--- src/rtl/usb_ep_tx_sched.sv ---
// usb_ep_tx_sched: per-token IN scheduler steering NUM_EP show-ahead byte sources onto the controller TX port.
// Zero-length-packet termination of exact-multiple transfers is built only with `define USB_TX_ZLP_EN.
module usb_ep_tx_sched #(
    parameter int unsigned NUM_EP = 4,
    parameter int unsigned MPS_HS = 512,
    parameter int unsigned MPS_FS = 64
) (
    input  logic                   clk_i,
    input  logic                   reset_i,
    input  logic                   usb_usbrst_i,
    input  logic                   usb_highspeed_i,
    input  logic [3:0]             usb_endpt_i,
    input  logic                   usb_txact_i,
    input  logic                   usb_txpop_i,
    input  logic                   usb_txpktfin_i,
    output logic [7:0]             usb_txdat_o,
    output logic                   usb_txval_o,
    output logic [11:0]            usb_txdat_len_o,
    output logic                   usb_txcork_o,
    input  logic [8*NUM_EP-1:0]    src_dat_i,
    input  logic [12*NUM_EP-1:0]   src_level_i,
    input  logic [NUM_EP-1:0]      src_eot_i,
    output logic [NUM_EP-1:0]      src_pop_o,
    output logic [NUM_EP-1:0]      pkt_done_o,
    output logic [NUM_EP-1:0]      pkt_abort_o,
    output logic                   busy_o
);
    typedef enum logic [1:0] {ST_IDLE, ST_LOAD, ST_SEND, ST_FIN} state_t;

    localparam logic [11:0] MPS_HS_L = 12'(MPS_HS);
    localparam logic [11:0] MPS_FS_L = 12'(MPS_FS);

    state_t            state_q, state_d;
    logic [11:0]       cnt_q, cnt_d;
    logic [11:0]       len_q, len_d;
    logic              cork_q, cork_d;
    logic [3:0]        ep_q, ep_d;
    logic              txact_prev_q;
    logic [NUM_EP-1:0] done_q, done_d;
    logic [NUM_EP-1:0] abort_q, abort_d;

    logic [11:0]       mps;
    logic [11:0]       sel_level;
    logic              sel_eot, sel_valid;
    logic [11:0]       calc_len;
    logic              calc_cork;
    logic [NUM_EP-1:0] ep_hot;
    logic              txval, pop;
    logic [7:0]        txdat;

`ifdef USB_TX_ZLP_EN
    logic [NUM_EP-1:0] zlp_pend_q, zlp_pend_d;
    logic              is_zlp_q, is_zlp_d;
    logic              zlp_cand_q, zlp_cand_d;
    logic [NUM_EP-1:0] sel_hot;
    logic              sel_zlp;
`endif

    assign mps = usb_highspeed_i ? MPS_HS_L : MPS_FS_L;

    // Length/cork candidate for the endpoint currently addressed by the controller.
    always_comb begin
        sel_level = '0;
        sel_eot   = 1'b0;
        sel_valid = 1'b0;
`ifdef USB_TX_ZLP_EN
        sel_hot   = '0;
`endif
        for (int unsigned k = 0; k < NUM_EP; k++) begin
            if (usb_endpt_i == 4'(k + 1)) begin
                sel_level = src_level_i[12*k +: 12];
                sel_eot   = src_eot_i[k];
                sel_valid = 1'b1;
`ifdef USB_TX_ZLP_EN
                sel_hot[k] = 1'b1;
`endif
            end
        end
        calc_len  = (sel_level < mps) ? sel_level : mps;
        calc_cork = !sel_valid || (sel_level == '0) || ((sel_level < mps) && !sel_eot);
        if (!sel_valid) begin
            calc_len = '0;
        end
`ifdef USB_TX_ZLP_EN
        sel_zlp = |(sel_hot & zlp_pend_q);
        if (sel_zlp) begin
            calc_len  = '0;
            calc_cork = 1'b0;
        end
`endif
    end

    always_comb begin
        ep_hot = '0;
        txdat  = '0;
        for (int unsigned k = 0; k < NUM_EP; k++) begin
            if (ep_q == 4'(k + 1)) begin
                ep_hot[k] = 1'b1;
                txdat     = src_dat_i[8*k +: 8];
            end
        end
    end

    always_comb begin
        state_d = state_q;
        cnt_d   = cnt_q;
        len_d   = len_q;
        cork_d  = cork_q;
        ep_d    = ep_q;
        done_d  = '0;
        abort_d = '0;
        txval   = 1'b0;
        pop     = 1'b0;
`ifdef USB_TX_ZLP_EN
        zlp_pend_d = zlp_pend_q;
        is_zlp_d   = is_zlp_q;
        zlp_cand_d = zlp_cand_q;
`endif
        if (state_q == ST_SEND) begin
            txval = (cnt_q < len_q);
            pop   = usb_txpop_i && txval && !usb_usbrst_i;
        end

        if (usb_usbrst_i) begin
            state_d = ST_IDLE;
            cnt_d   = '0;
            len_d   = '0;
            cork_d  = 1'b0;
`ifdef USB_TX_ZLP_EN
            zlp_pend_d = '0;
`endif
        end else begin
            case (state_q)
                ST_IDLE: begin
                    cnt_d  = '0;
                    len_d  = calc_len;
                    cork_d = calc_cork;
                    if (usb_txact_i && !txact_prev_q) begin
                        ep_d    = usb_endpt_i;
                        state_d = ST_LOAD;
`ifdef USB_TX_ZLP_EN
                        is_zlp_d   = sel_zlp;
                        zlp_cand_d = sel_eot && (sel_level == mps) && (calc_len == mps);
`endif
                    end
                end
                default: begin
                    // Completion wins over a simultaneous txact fall; corked tokens never pulse.
                    if (usb_txpktfin_i) begin
                        state_d = ST_IDLE;
                        cnt_d   = '0;
                        if (!cork_q) begin
                            done_d = ep_hot;
`ifdef USB_TX_ZLP_EN
                            if (is_zlp_q) begin
                                zlp_pend_d = zlp_pend_q & ~ep_hot;
                            end else if (zlp_cand_q) begin
                                zlp_pend_d = zlp_pend_q | ep_hot;
                            end
`endif
                        end
                    end else if (!usb_txact_i) begin
                        state_d = ST_IDLE;
                        cnt_d   = '0;
                        if (!cork_q) begin
                            abort_d = ep_hot;
                        end
                    end else begin
                        case (state_q)
                            ST_LOAD: state_d = cork_q ? ST_FIN : ST_SEND;
                            ST_SEND: begin
                                if (pop) begin
                                    cnt_d = cnt_q + 12'd1;
                                end
                                if (cnt_q == len_q) begin
                                    state_d = ST_FIN;
                                end
                            end
                            default: state_d = state_q;
                        endcase
                    end
                end
            endcase
        end
    end

    always_ff @(posedge clk_i or posedge reset_i) begin
        if (reset_i) begin
            state_q      <= ST_IDLE;
            cnt_q        <= '0;
            len_q        <= '0;
            cork_q       <= 1'b0;
            ep_q         <= '0;
            txact_prev_q <= 1'b0;
            done_q       <= '0;
            abort_q      <= '0;
`ifdef USB_TX_ZLP_EN
            zlp_pend_q   <= '0;
            is_zlp_q     <= 1'b0;
            zlp_cand_q   <= 1'b0;
`endif
        end else begin
            state_q      <= state_d;
            cnt_q        <= cnt_d;
            len_q        <= len_d;
            cork_q       <= cork_d;
            ep_q         <= ep_d;
            txact_prev_q <= usb_txact_i;
            done_q       <= done_d;
            abort_q      <= abort_d;
`ifdef USB_TX_ZLP_EN
            zlp_pend_q   <= zlp_pend_d;
            is_zlp_q     <= is_zlp_d;
            zlp_cand_q   <= zlp_cand_d;
`endif
        end
    end

    assign usb_txdat_o     = (state_q == ST_SEND) ? txdat : '0;
    assign usb_txval_o     = txval;
    assign usb_txdat_len_o = len_q;
    assign usb_txcork_o    = cork_q;
    assign src_pop_o       = pop ? ep_hot : '0;
    assign pkt_done_o      = done_q;
    assign pkt_abort_o     = abort_q;
    assign busy_o          = (state_q != ST_IDLE);

endmodule

--- config.mk ---
export PLATFORM = asap7
export DESIGN_NAME = usb_ep_tx_sched
export DESIGN_NICKNAME = d
export VERILOG_FILES = /design/src/rtl/usb_ep_tx_sched.sv
export SDC_FILE = /design/constraint.sdc
export NUM_CORES = 1
export LEC_CHECK = 0
export BUFFER_PORTS_ARGS = -buffer_cell BUFx2_ASAP7_75t_R
export CAP_MARGIN = 25
export CORE_MARGIN = 2
export CORE_UTILIZATION = 46
export CORNER = WC
export CTS_BUF_LIST = BUFx8_ASAP7_75t_R BUFx16f_ASAP7_75t_R
export DETAILED_ROUTE_END_ITERATION = 6
export HOLD_SLACK_MARGIN = 6.0
export PLACE_DENSITY = 0.8
export SYNTH_ARGS = -nofsm -noshare
export SYNTH_HDL_FRONTEND = slang
export SYNTH_SLANG_ARGS = --single-unit
--- constraint.sdc ---
# times in ps, capacitances in fF
create_clock -name clk_i -period 422 [get_ports clk_i]
set_input_delay 42.2 -clock clk_i [delete_from_list [all_inputs] [get_ports clk_i]]
set_output_delay 42.2 -clock clk_i [all_outputs]
set_load 10 [all_outputs]
==> impl_results.rst, run 1 <==
.. list-table::
   :header-rows: 1

   * - Metric
     - Value
   * - Arrival @ worst endpoint
     - 476 ps
   * - Timing-limited maximum frequency
     - 1931 MHz
   * - Fraction of final layout cells sized beyond drive strength 1
     - 56.14%
   * - TritonCTS clock tree
     - done
   * - Post-Syn Area
     - 42.41 µm²
   * - Comb power frac
     - 38.1%
   * - Startpoint of the worst setup timing path
     - cnt_q[8]
   * - Overflow left after global routing
     - 0
   * - Clock network power share
     - 33.0%
   * - N_diodes
     - 0
   * - Post-layout net count
     - 664
   * - DPL Wire Length
     - 1018 µm
   * - Most common cell after layout, fill and taps aside
     - BUFx2_ASAP7_75t_R
   * - Result of the run
     - complete, but fails checks
   * - Insertion delay of the later-clocked pin in the worst-skew pair
     - 68 ps
   * - Share of synthesized area occupied by flip-flops and latches
     - 33.96%
   * - Maximum VDD drop
     - 1.493 mV
   * - Final min period
     - 517.9 ps
   * - Core Box Area
     - 87.25 µm²
   * - Top cell type by total area after synthesis
     - DFFASRHQNx1_ASAP7_75t_R
   * - Critical path data required time
     - 380 ps
   * - Via count of the first global-routing pass
     - 3870
   * - H-tree lvl count
     - 2
   * - Buffer and inverter count on the worst path
     - 2
   * - Largest net degree at the start of global routing
     - 39
   * - Worst-case reg-to-reg path depth
     - 8
   * - Number of buffers on the longest clock path
     - 2
   * - Total wire length
     - 1218 µm
   * - Maximum Capacitance Violations
     - 0
   * - Worst Setup Start Kind
     - flop
   * - Cell internal power dissipation
     - 0.1266 mW
   * - Largest fanout of any net on the critical path
     - 5
   * - DRC violation count after routing
     - 0
   * - Areal power density over the cells
     - 3090 nW/µm²
   * - Library cell used as clock root buffer
     - BUFx8_ASAP7_75t_R
   * - Vertical extent of the die
     - 13.60 µm
   * - Number of cells on the critical path
     - 7
   * - Die area
     - 185.0 µm²
   * - Number of synthesized register bits
     - 38
   * - RSZ-0062 raised after global routing
     - yes
   * - Post-placement setup slack
     - -59.17 ps
   * - Number of top-level pins
     - 130
   * - Final weighted congestion in routability-driven placement
     - 0.5931
   * - Worst hold slack
     - 11.27 ps
   * - Element type at the critical path end
     - output port
   * - Wire length of the first global-routing pass
     - 1850 µm
   * - Mean instance size in the synthesized netlist
     - 0.1313 µm²
   * - Row cnt
     - 34
   * - Highest cell delay on the worst timing path
     - 99 ps
   * - Inserted Clock Buffers
     - 5
   * - Largest cells by area after synthesis
     - DFFASRHQNx1_ASAP7_75t_R 34%, AO22x1_ASAP7_75t_R 7.1%, AND2x2_ASAP7_75t_R 4.7%, INVx1_ASAP7_75t_R 4.7%, OAI22x1_ASAP7_75t_R 3.8%
   * - Most used cells in the layout excluding fill and tap cells
     - 190 x BUFx2_ASAP7_75t_R, 38 x DFFASRHQNx1_ASAP7_75t_R, 38 x TIEHIx1_ASAP7_75t_R, 35 x INVx1_ASAP7_75t_R, 23 x AO22x1_ASAP7_75t_R
   * - Synth Warn #
     - 1
   * - Net switching share of the total power
     - 35.26%
   * - Switching Power
     - 0.06941 mW
   * - Lkg Pwr
     - 887.6 nW
   * - Number of DRC markers after the initial detailed-route iteration
     - 77
   * - Area share of the largest cell type after synthesis
     - 33.96%
   * - Clock sink count
     - 38
   * - Die boundary width
     - 13.60 µm
   * - Number of routed nets with antenna violations
     - 0
   * - Gate Count Post-Synth
     - 323
   * - Total count of max-transition violations in the final report
     - 0
   * - First-pass detailed-route iteration total
     - 3
   * - Final setup viols
     - 24
   * - Cell with the largest stage delay on the worst path
     - DFFASRHQNx1_ASAP7_75t_R
   * - Capturing instance or port of the critical path
     - src_pop_o[0]
   * - Library cells used by synthesis
     - 41
   * - Type of the worst min-delay path
     - primary input to flop
   * - Final period util
     - 122.7%
   * - Tot GR Track Use
     - 7.746%
   * - Final Hold Fails
     - 0
   * - Relative area change from synthesis to final layout
     - 50.22%
   * - Initial Utilization
     - 48.61%
   * - Worst setup slack for register-to-register paths
     - -72 ps
   * - Slew of the pin with the lowest slew margin
     - 245.1 ps
   * - Setup ws final
     - -95.90 ps
   * - Family with the most delay on the worst path
     - simple AND/OR/NAND/NOR gates
   * - Crit Path Category
     - flop to output port
   * - Clock edge transition at the registers on the reported setup and hold paths
     - 24 ps
   * - Final Skew
     - 3.537 ps
   * - Failing checks
     - setup timing
   * - Beginning of the worst register-to-register path
     - cnt_q[8]
   * - Routed vias
     - 4012
   * - Wire length per cell
     - 1.909 µm
   * - Worst-path cell chain
     - INVx1 > OA211x2 > OR4x1 > AO21x2 > NOR3x2 > AND3x2 > BUFx6f
   * - Fraction of power consumed by sequential logic
     - 28.9%
   * - Tightest slew margin relative to the limit
     - 23.41%
   * - Port Buffer Count
     - 127
   * - Reg-to-reg endpoint
     - cnt_q[1]
   * - Vias per inst
     - 6.288
## state kept, by name, indices dropped and copies added (netlist names)
name	cells
pkt_abort_o	4
pkt_done_o	4
usb_txdat_len_o	10
cnt_q	12
ep_q	4
txact_prev_q	1
state_q	2
usb_txcork_o	1
## power by group through the flow
| stage | sequential (mW) | combinational (mW) | clock, mW |
|---|---|---|---|
| 2_1_floorplan | 0.0587 | 0.0431 | 0 |
| 3_3_place_gp | 0.0580 | 0.0653 | 0 |
| 3_5_place_dp | 0.0582 | 0.0661 | 0 |
| 4_1_cts | 0.0567 | 0.0725 | 0.0652 |
| 5_1_grt | 0.0571 | 0.0784 | 0.0683 |
| 6_report | 0.0569 | 0.0751 | 0.0649 |
## per-layer routing
metal	share of wire, %	routed length [µm]	GRT usage, %	vias up
M7	0	0	0	-
M6	0	0	0	0
M5	7.1	87	3.450	0
M4	14	173	4.652	81
M3	47	570	15.79	310
M2	32	386	14.08	2022
M1	-	-	-	1599
## worst min-delay path by stage
stage          depth (start not counted)            end      startpoint  slack (ps)
2_1_floorplan                          0   txact_prev_q     usb_txact_i          23
3_3_place_gp                           1   txact_prev_q     usb_txact_i          51
3_5_place_dp                           1   txact_prev_q     usb_txact_i          52
4_1_cts                                2  pkt_done_o[1]  usb_txpktfin_i          10
5_1_grt                                2  pkt_done_o[1]  usb_txpktfin_i          10
6_report                               2  pkt_done_o[1]  usb_txpktfin_i          11
## cell usage after synthesis (all sizes together)
cell / number
INV: 47
DFFASRHQN: 38
AO22: 24
AND2: 23
BUF: 23
AO21: 17
OA21: 14
AND3: 12
NAND2: 12
NOR2: 12
AO32: 11
OAI22: 11
OR3: 11
AND4: 10
OR4: 10
XNOR2: 10
AOI21: 7
OR2: 7
OA211: 6
AO222: 3
OAI21: 3
AND5: 2
XOR2: 2
AO221: 1
AOI211: 1
AOI221: 1
NOR3: 1
OA31: 1
OR5: 1
TIEHI: 1
TIELO: 1
## kinds of logic after synthesis
logic type             count (synthesis)  synth area share (%)
AND/OR/NAND/NOR                      101                 22.21
AO/OA/AOI/OAI                        100                 28.53
buffers and inverters                 70                 10.52
flip-flops                            38                 33.96
XOR/XNOR                              12                 4.572
other                                  2                0.2063
## cell type report
| class | instances | area [µm²] |
|---|---|---|
| Fill cell | 419 | 23.53 |
| Multi-Input combinational cell | 214 | 24.10 |
| Inverter | 47 | 2.333 |
| Tie cell | 40 | 1.750 |
| Clock inverter | 3 | 0.2479 |
| Clock buffer | 5 | 0.8748 |
| Tap cell | 68 | 1.983 |
| Sequential cell | 38 | 14.41 |
| Timing Repair Buffer | 223 | 18.02 |
## what timing repair did
item	CTS	global route
pin swaps	11	11
gates cloned	2	1
hold endpoints to repair	1	0
hold buffers	2	0
setup endpoints to repair	24	26
setup buffers	12	7
gates resized for setup	54	8
## per-stage QoR
step,instance area (µm²),setup TNS [ps],util (%),power (mW),cells
floorplan,44.50,-519.1,-,0.1017,361
finish,63.71,-1351,73.03,0.1968,638
global route,63.71,-1538,73.03,0.2038,638
global placement,59.21,-729.7,67.86,0.1233,607
detailed placement,59.21,-823.7,67.86,0.1242,607
CTS,63.00,-1175,72.21,0.1945,631
Power figures use the tool's default switching activity.
==> run 2: changes to the inputs <==
--- a/config.mk
+++ b/config.mk
@@ -15,4 +15,5 @@
 export HOLD_SLACK_MARGIN = 6.0
 export PLACE_DENSITY = 0.8
+export REMOVE_ABC_BUFFERS = 1
 export SYNTH_ARGS = -nofsm -noshare
 export SYNTH_HDL_FRONTEND = slang
==> constraint.sdc (replaced) <==
# times in ps, capacitances in fF
create_clock -name clk_i -period 422 [get_ports clk_i]
set_input_delay 63.3 -clock clk_i [delete_from_list [all_inputs] [get_ports clk_i]]
set_output_delay 63.3 -clock clk_i [all_outputs]
set_load 10 [all_outputs]
==> impl_results.rst, run 2 (synthesis results as in run 1) <==
.. list-table::
   :header-rows: 1

   * - Metric
     - Value
   * - Register Area
     - 14.41 µm² (unchanged)
   * - Layout Cell Area excl Fill
     - 64.53 µm² (+1.3%)
   * - Total count of max-transition violations in the final report
     - 0 (unchanged)
   * - Final weighted congestion in routability-driven placement
     - 0.5950 (+0.32%)
   * - Via count of the first global-routing pass
     - 4103 (+6.0%)
   * - Final Skew
     - 3.543 ps (+0.006280 ps)
   * - M3 WL
     - 669 µm (+17%)
   * - Maximum VDD drop
     - 1.475 mV (-1.2%)
   * - Die area
     - 185.0 µm² (unchanged)
   * - First-pass detailed-route iteration total
     - 4 (+1)
   * - Critical path data required time
     - 359 ps (-21 ps)
   * - Maximum Capacitance Violations
     - 0 (unchanged)
   * - Most common cell after layout, fill and taps aside
     - BUFx2_ASAP7_75t_R
   * - Cell with the largest stage delay on the worst path
     - DFFASRHQNx1_ASAP7_75t_R
   * - Element type at the critical path end
     - output port
   * - Relative area change from synthesis to final layout
     - 52.15%
   * - Areal power density over the cells
     - 3155 nW/µm² (+2.1%)
   * - Die boundary width
     - 13.60 µm (unchanged)
   * - Lkg Pwr
     - 898.4 nW (+1.2%)
   * - Failing checks
     - setup timing
   * - Routed vias
     - 4304 (+7.3%)
   * - Row cnt
     - 34 (unchanged)
   * - DRC violation count after routing
     - 0 (unchanged)
   * - Highest cell delay on the worst timing path
     - 99 ps (about the same)
   * - Number of flip-flops under the largest register name
     - 12 (unchanged)
   * - Total wire length
     - 1375 µm (+13%)
   * - Inserted Clock Buffers
     - 5 (unchanged)
   * - WL M2
     - 396 µm (+2.6%)
   * - Largest Register
     - cnt_q
   * - Arrival @ worst endpoint
     - 475 ps (about the same)
   * - Port Buffer Count
     - 127 (unchanged)
   * - Setup ws final
     - -116.2 ps (-20.31 ps)
   * - Timing-limited maximum frequency
     - 1858 MHz (-3.8%)
   * - Vertical extent of the die
     - 13.60 µm (unchanged)
   * - Tightest slew margin relative to the limit
     - 23.97% (+0.56 points)
   * - Post-layout net count
     - 672 (+1.2%)
   * - TritonCTS clock tree
     - done
   * - Area taken by multi-input logic gates
     - 24.22 µm² (+0.48%)
   * - Number of top-level pins
     - 130 (unchanged)
   * - Wire length of the first global-routing pass
     - 2092 µm (+13%)
   * - Slew of the pin with the lowest slew margin
     - 243.3 ps (-1.782 ps)
   * - Fin cells
     - 646 (+1.3%)
   * - DPL Wire Length
     - 1036 µm (+1.7%)
   * - Final core utilization
     - 73.96% (+0.94 points)
   * - Number of filler instances in the final layout
     - 393 (-6.2%)
   * - Initial Utilization
     - 48.61% (unchanged)
   * - RSZ-0062 raised after global routing
     - yes
   * - Routed length on M4
     - 204 µm (+18%)
   * - Wire length per cell
     - 2.128 µm (+11%)
   * - Type of the worst min-delay path
     - primary input to flop
   * - Library cell used as clock root buffer
     - BUFx8_ASAP7_75t_R
   * - Clock edge transition at the registers on the reported setup and hold paths
     - 23 ps (about the same)
   * - Number of routed nets with antenna violations
     - 0 (unchanged)
   * - Final Hold Fails
     - 0 (unchanged)
   * - Area post-placement
     - 59.28 µm² (+0.12%)
   * - Most used cells in the layout excluding fill and tap cells
     - 196 x BUFx2_ASAP7_75t_R, 44 x INVx1_ASAP7_75t_R, 38 x DFFASRHQNx1_ASAP7_75t_R, 38 x TIEHIx1_ASAP7_75t_R, 25 x BUFx6f_ASAP7_75t_R
   * - Worst Setup Start Kind
     - flop
   * - Final min period
     - 538.2 ps (+20.31 ps)
   * - Setup TNS
     - -1948 ps (-597.4 ps)
   * - Cell total after placement
     - 614 (+1.2%)
   * - Largest net degree at the start of global routing
     - 39 (unchanged)
   * - Worst-path cell chain
     - INVx1 > OA211x2 > OR4x1 > AO21x2 > NOR3x2 > AND3x1 > BUFx6f
   * - N_diodes
     - 0 (unchanged)
   * - Core Box Area
     - 87.25 µm² (unchanged)
   * - Final setup viols
     - 32 (+33%)
   * - Largest fanout of any net on the critical path
     - 5 (unchanged)
   * - Final period util
     - 127.5% (+4.8 points)
   * - Fraction of final layout cells sized beyond drive strength 1
     - 55.36% (-0.78 points)
   * - Number of buffers on the longest clock path
     - 2 (unchanged)
   * - Vias per inst
     - 6.663 (+5.9%)
   * - Worst hold slack
     - 28.45 ps (+17.18 ps)
   * - Crit Path Category
     - flop to output port
   * - Overflow left after global routing
     - 0 (unchanged)
   * - H-tree lvl count
     - 2 (unchanged)
   * - Result of the run
     - complete, but fails checks
   * - Insertion delay of the later-clocked pin in the worst-skew pair
     - 68 ps (about the same)
   * - Tot GR Track Use
     - 8.758% (+1.0 points)
   * - Number of DRC markers after the initial detailed-route iteration
     - 84 (+9.1%)
   * - Clock sink count
     - 38 (unchanged)
-- run 2: cell types whose count changed in the layout (fill, tap and decap cells not counted), sizes merged --
| cell | delta |
|---|---|
| BUF | +9 |
| INV | -1 |
-- run 2: where the power goes --
part	switching [mW]	total [mW]	internal [mW]
combinational	0.0377	0.0786	0.0401
clock	0.0291	0.0682	0.0391
sequential	0.00275	0.0568	0.0540
total	0.0696	0.204	0.133
-- run 2: final timing paths --
path,startpoint,to,slack (ps),cells past startpoint
worst min-delay path,usb_txact_i,txact_prev_q,28,2
worst min register to register,usb_txdat_len_o[0],usb_txdat_len_o[0],110,2
worst max register to register,cnt_q[8],cnt_q[1],-97,9
max in group asynchronous,reset_i,usb_txdat_len_o[0],314,2
min in group asynchronous,reset_i,pkt_abort_o[1],57,2
worst max-delay path,cnt_q[8],src_pop_o[0],-116,7
-- run 2: layer usage --
layer | GRT usage [%] | share of wire [%] | vias up
M1 | - | - | 1615
M2 | 16.06 | 29 | 2158
M3 | 18.23 | 49 | 409
M4 | 4.913 | 15 | 118
M5 | 3.450 | 7.3 | 2
M6 | 0.06709 | 0.073 | 2
M7 | 0.1263 | 0.15 | -
-- run 2: final cells by class --
class | count | share of cell area (%)
Inverter | 47 | 3.321
Timing Repair Buffer | 231 | 29.19
Tap cell | 68 | 3.073
Tie cell | 40 | 2.711
Clock inverter | 2 | 0.2259
Sequential cell | 38 | 22.32
Multi-Input combinational cell | 214 | 37.53
Clock buffer | 6 | 1.627
-- run 2: worst max-delay path, delay by kind of cell, from the launching register on --
family	cells	cell delay [ps]
and+or+nand+nor	3	136
buffers and inverters	2	62
DFF	1	99
AOI/OAI and AO/OA	2	107
-- run 2: timing repair --
action                     CTS  global route
cloned                       3             0
setup endpoints to repair   25            32
pin swaps                   26             8
hold buffers                 1             0
gates resized for setup     70             8
setup buffers               16             4
hold endpoints to repair     1             0
-- run 2: stage by stage --
step                      setup slack (ps)  total power, mW
after floorplan                     -162.1          0.09728
after global placement              -56.97           0.1231
after detailed placement            -65.22           0.1242
after CTS                           -108.1           0.2001
after global routing                -131.0           0.2097
final                               -116.2           0.2036
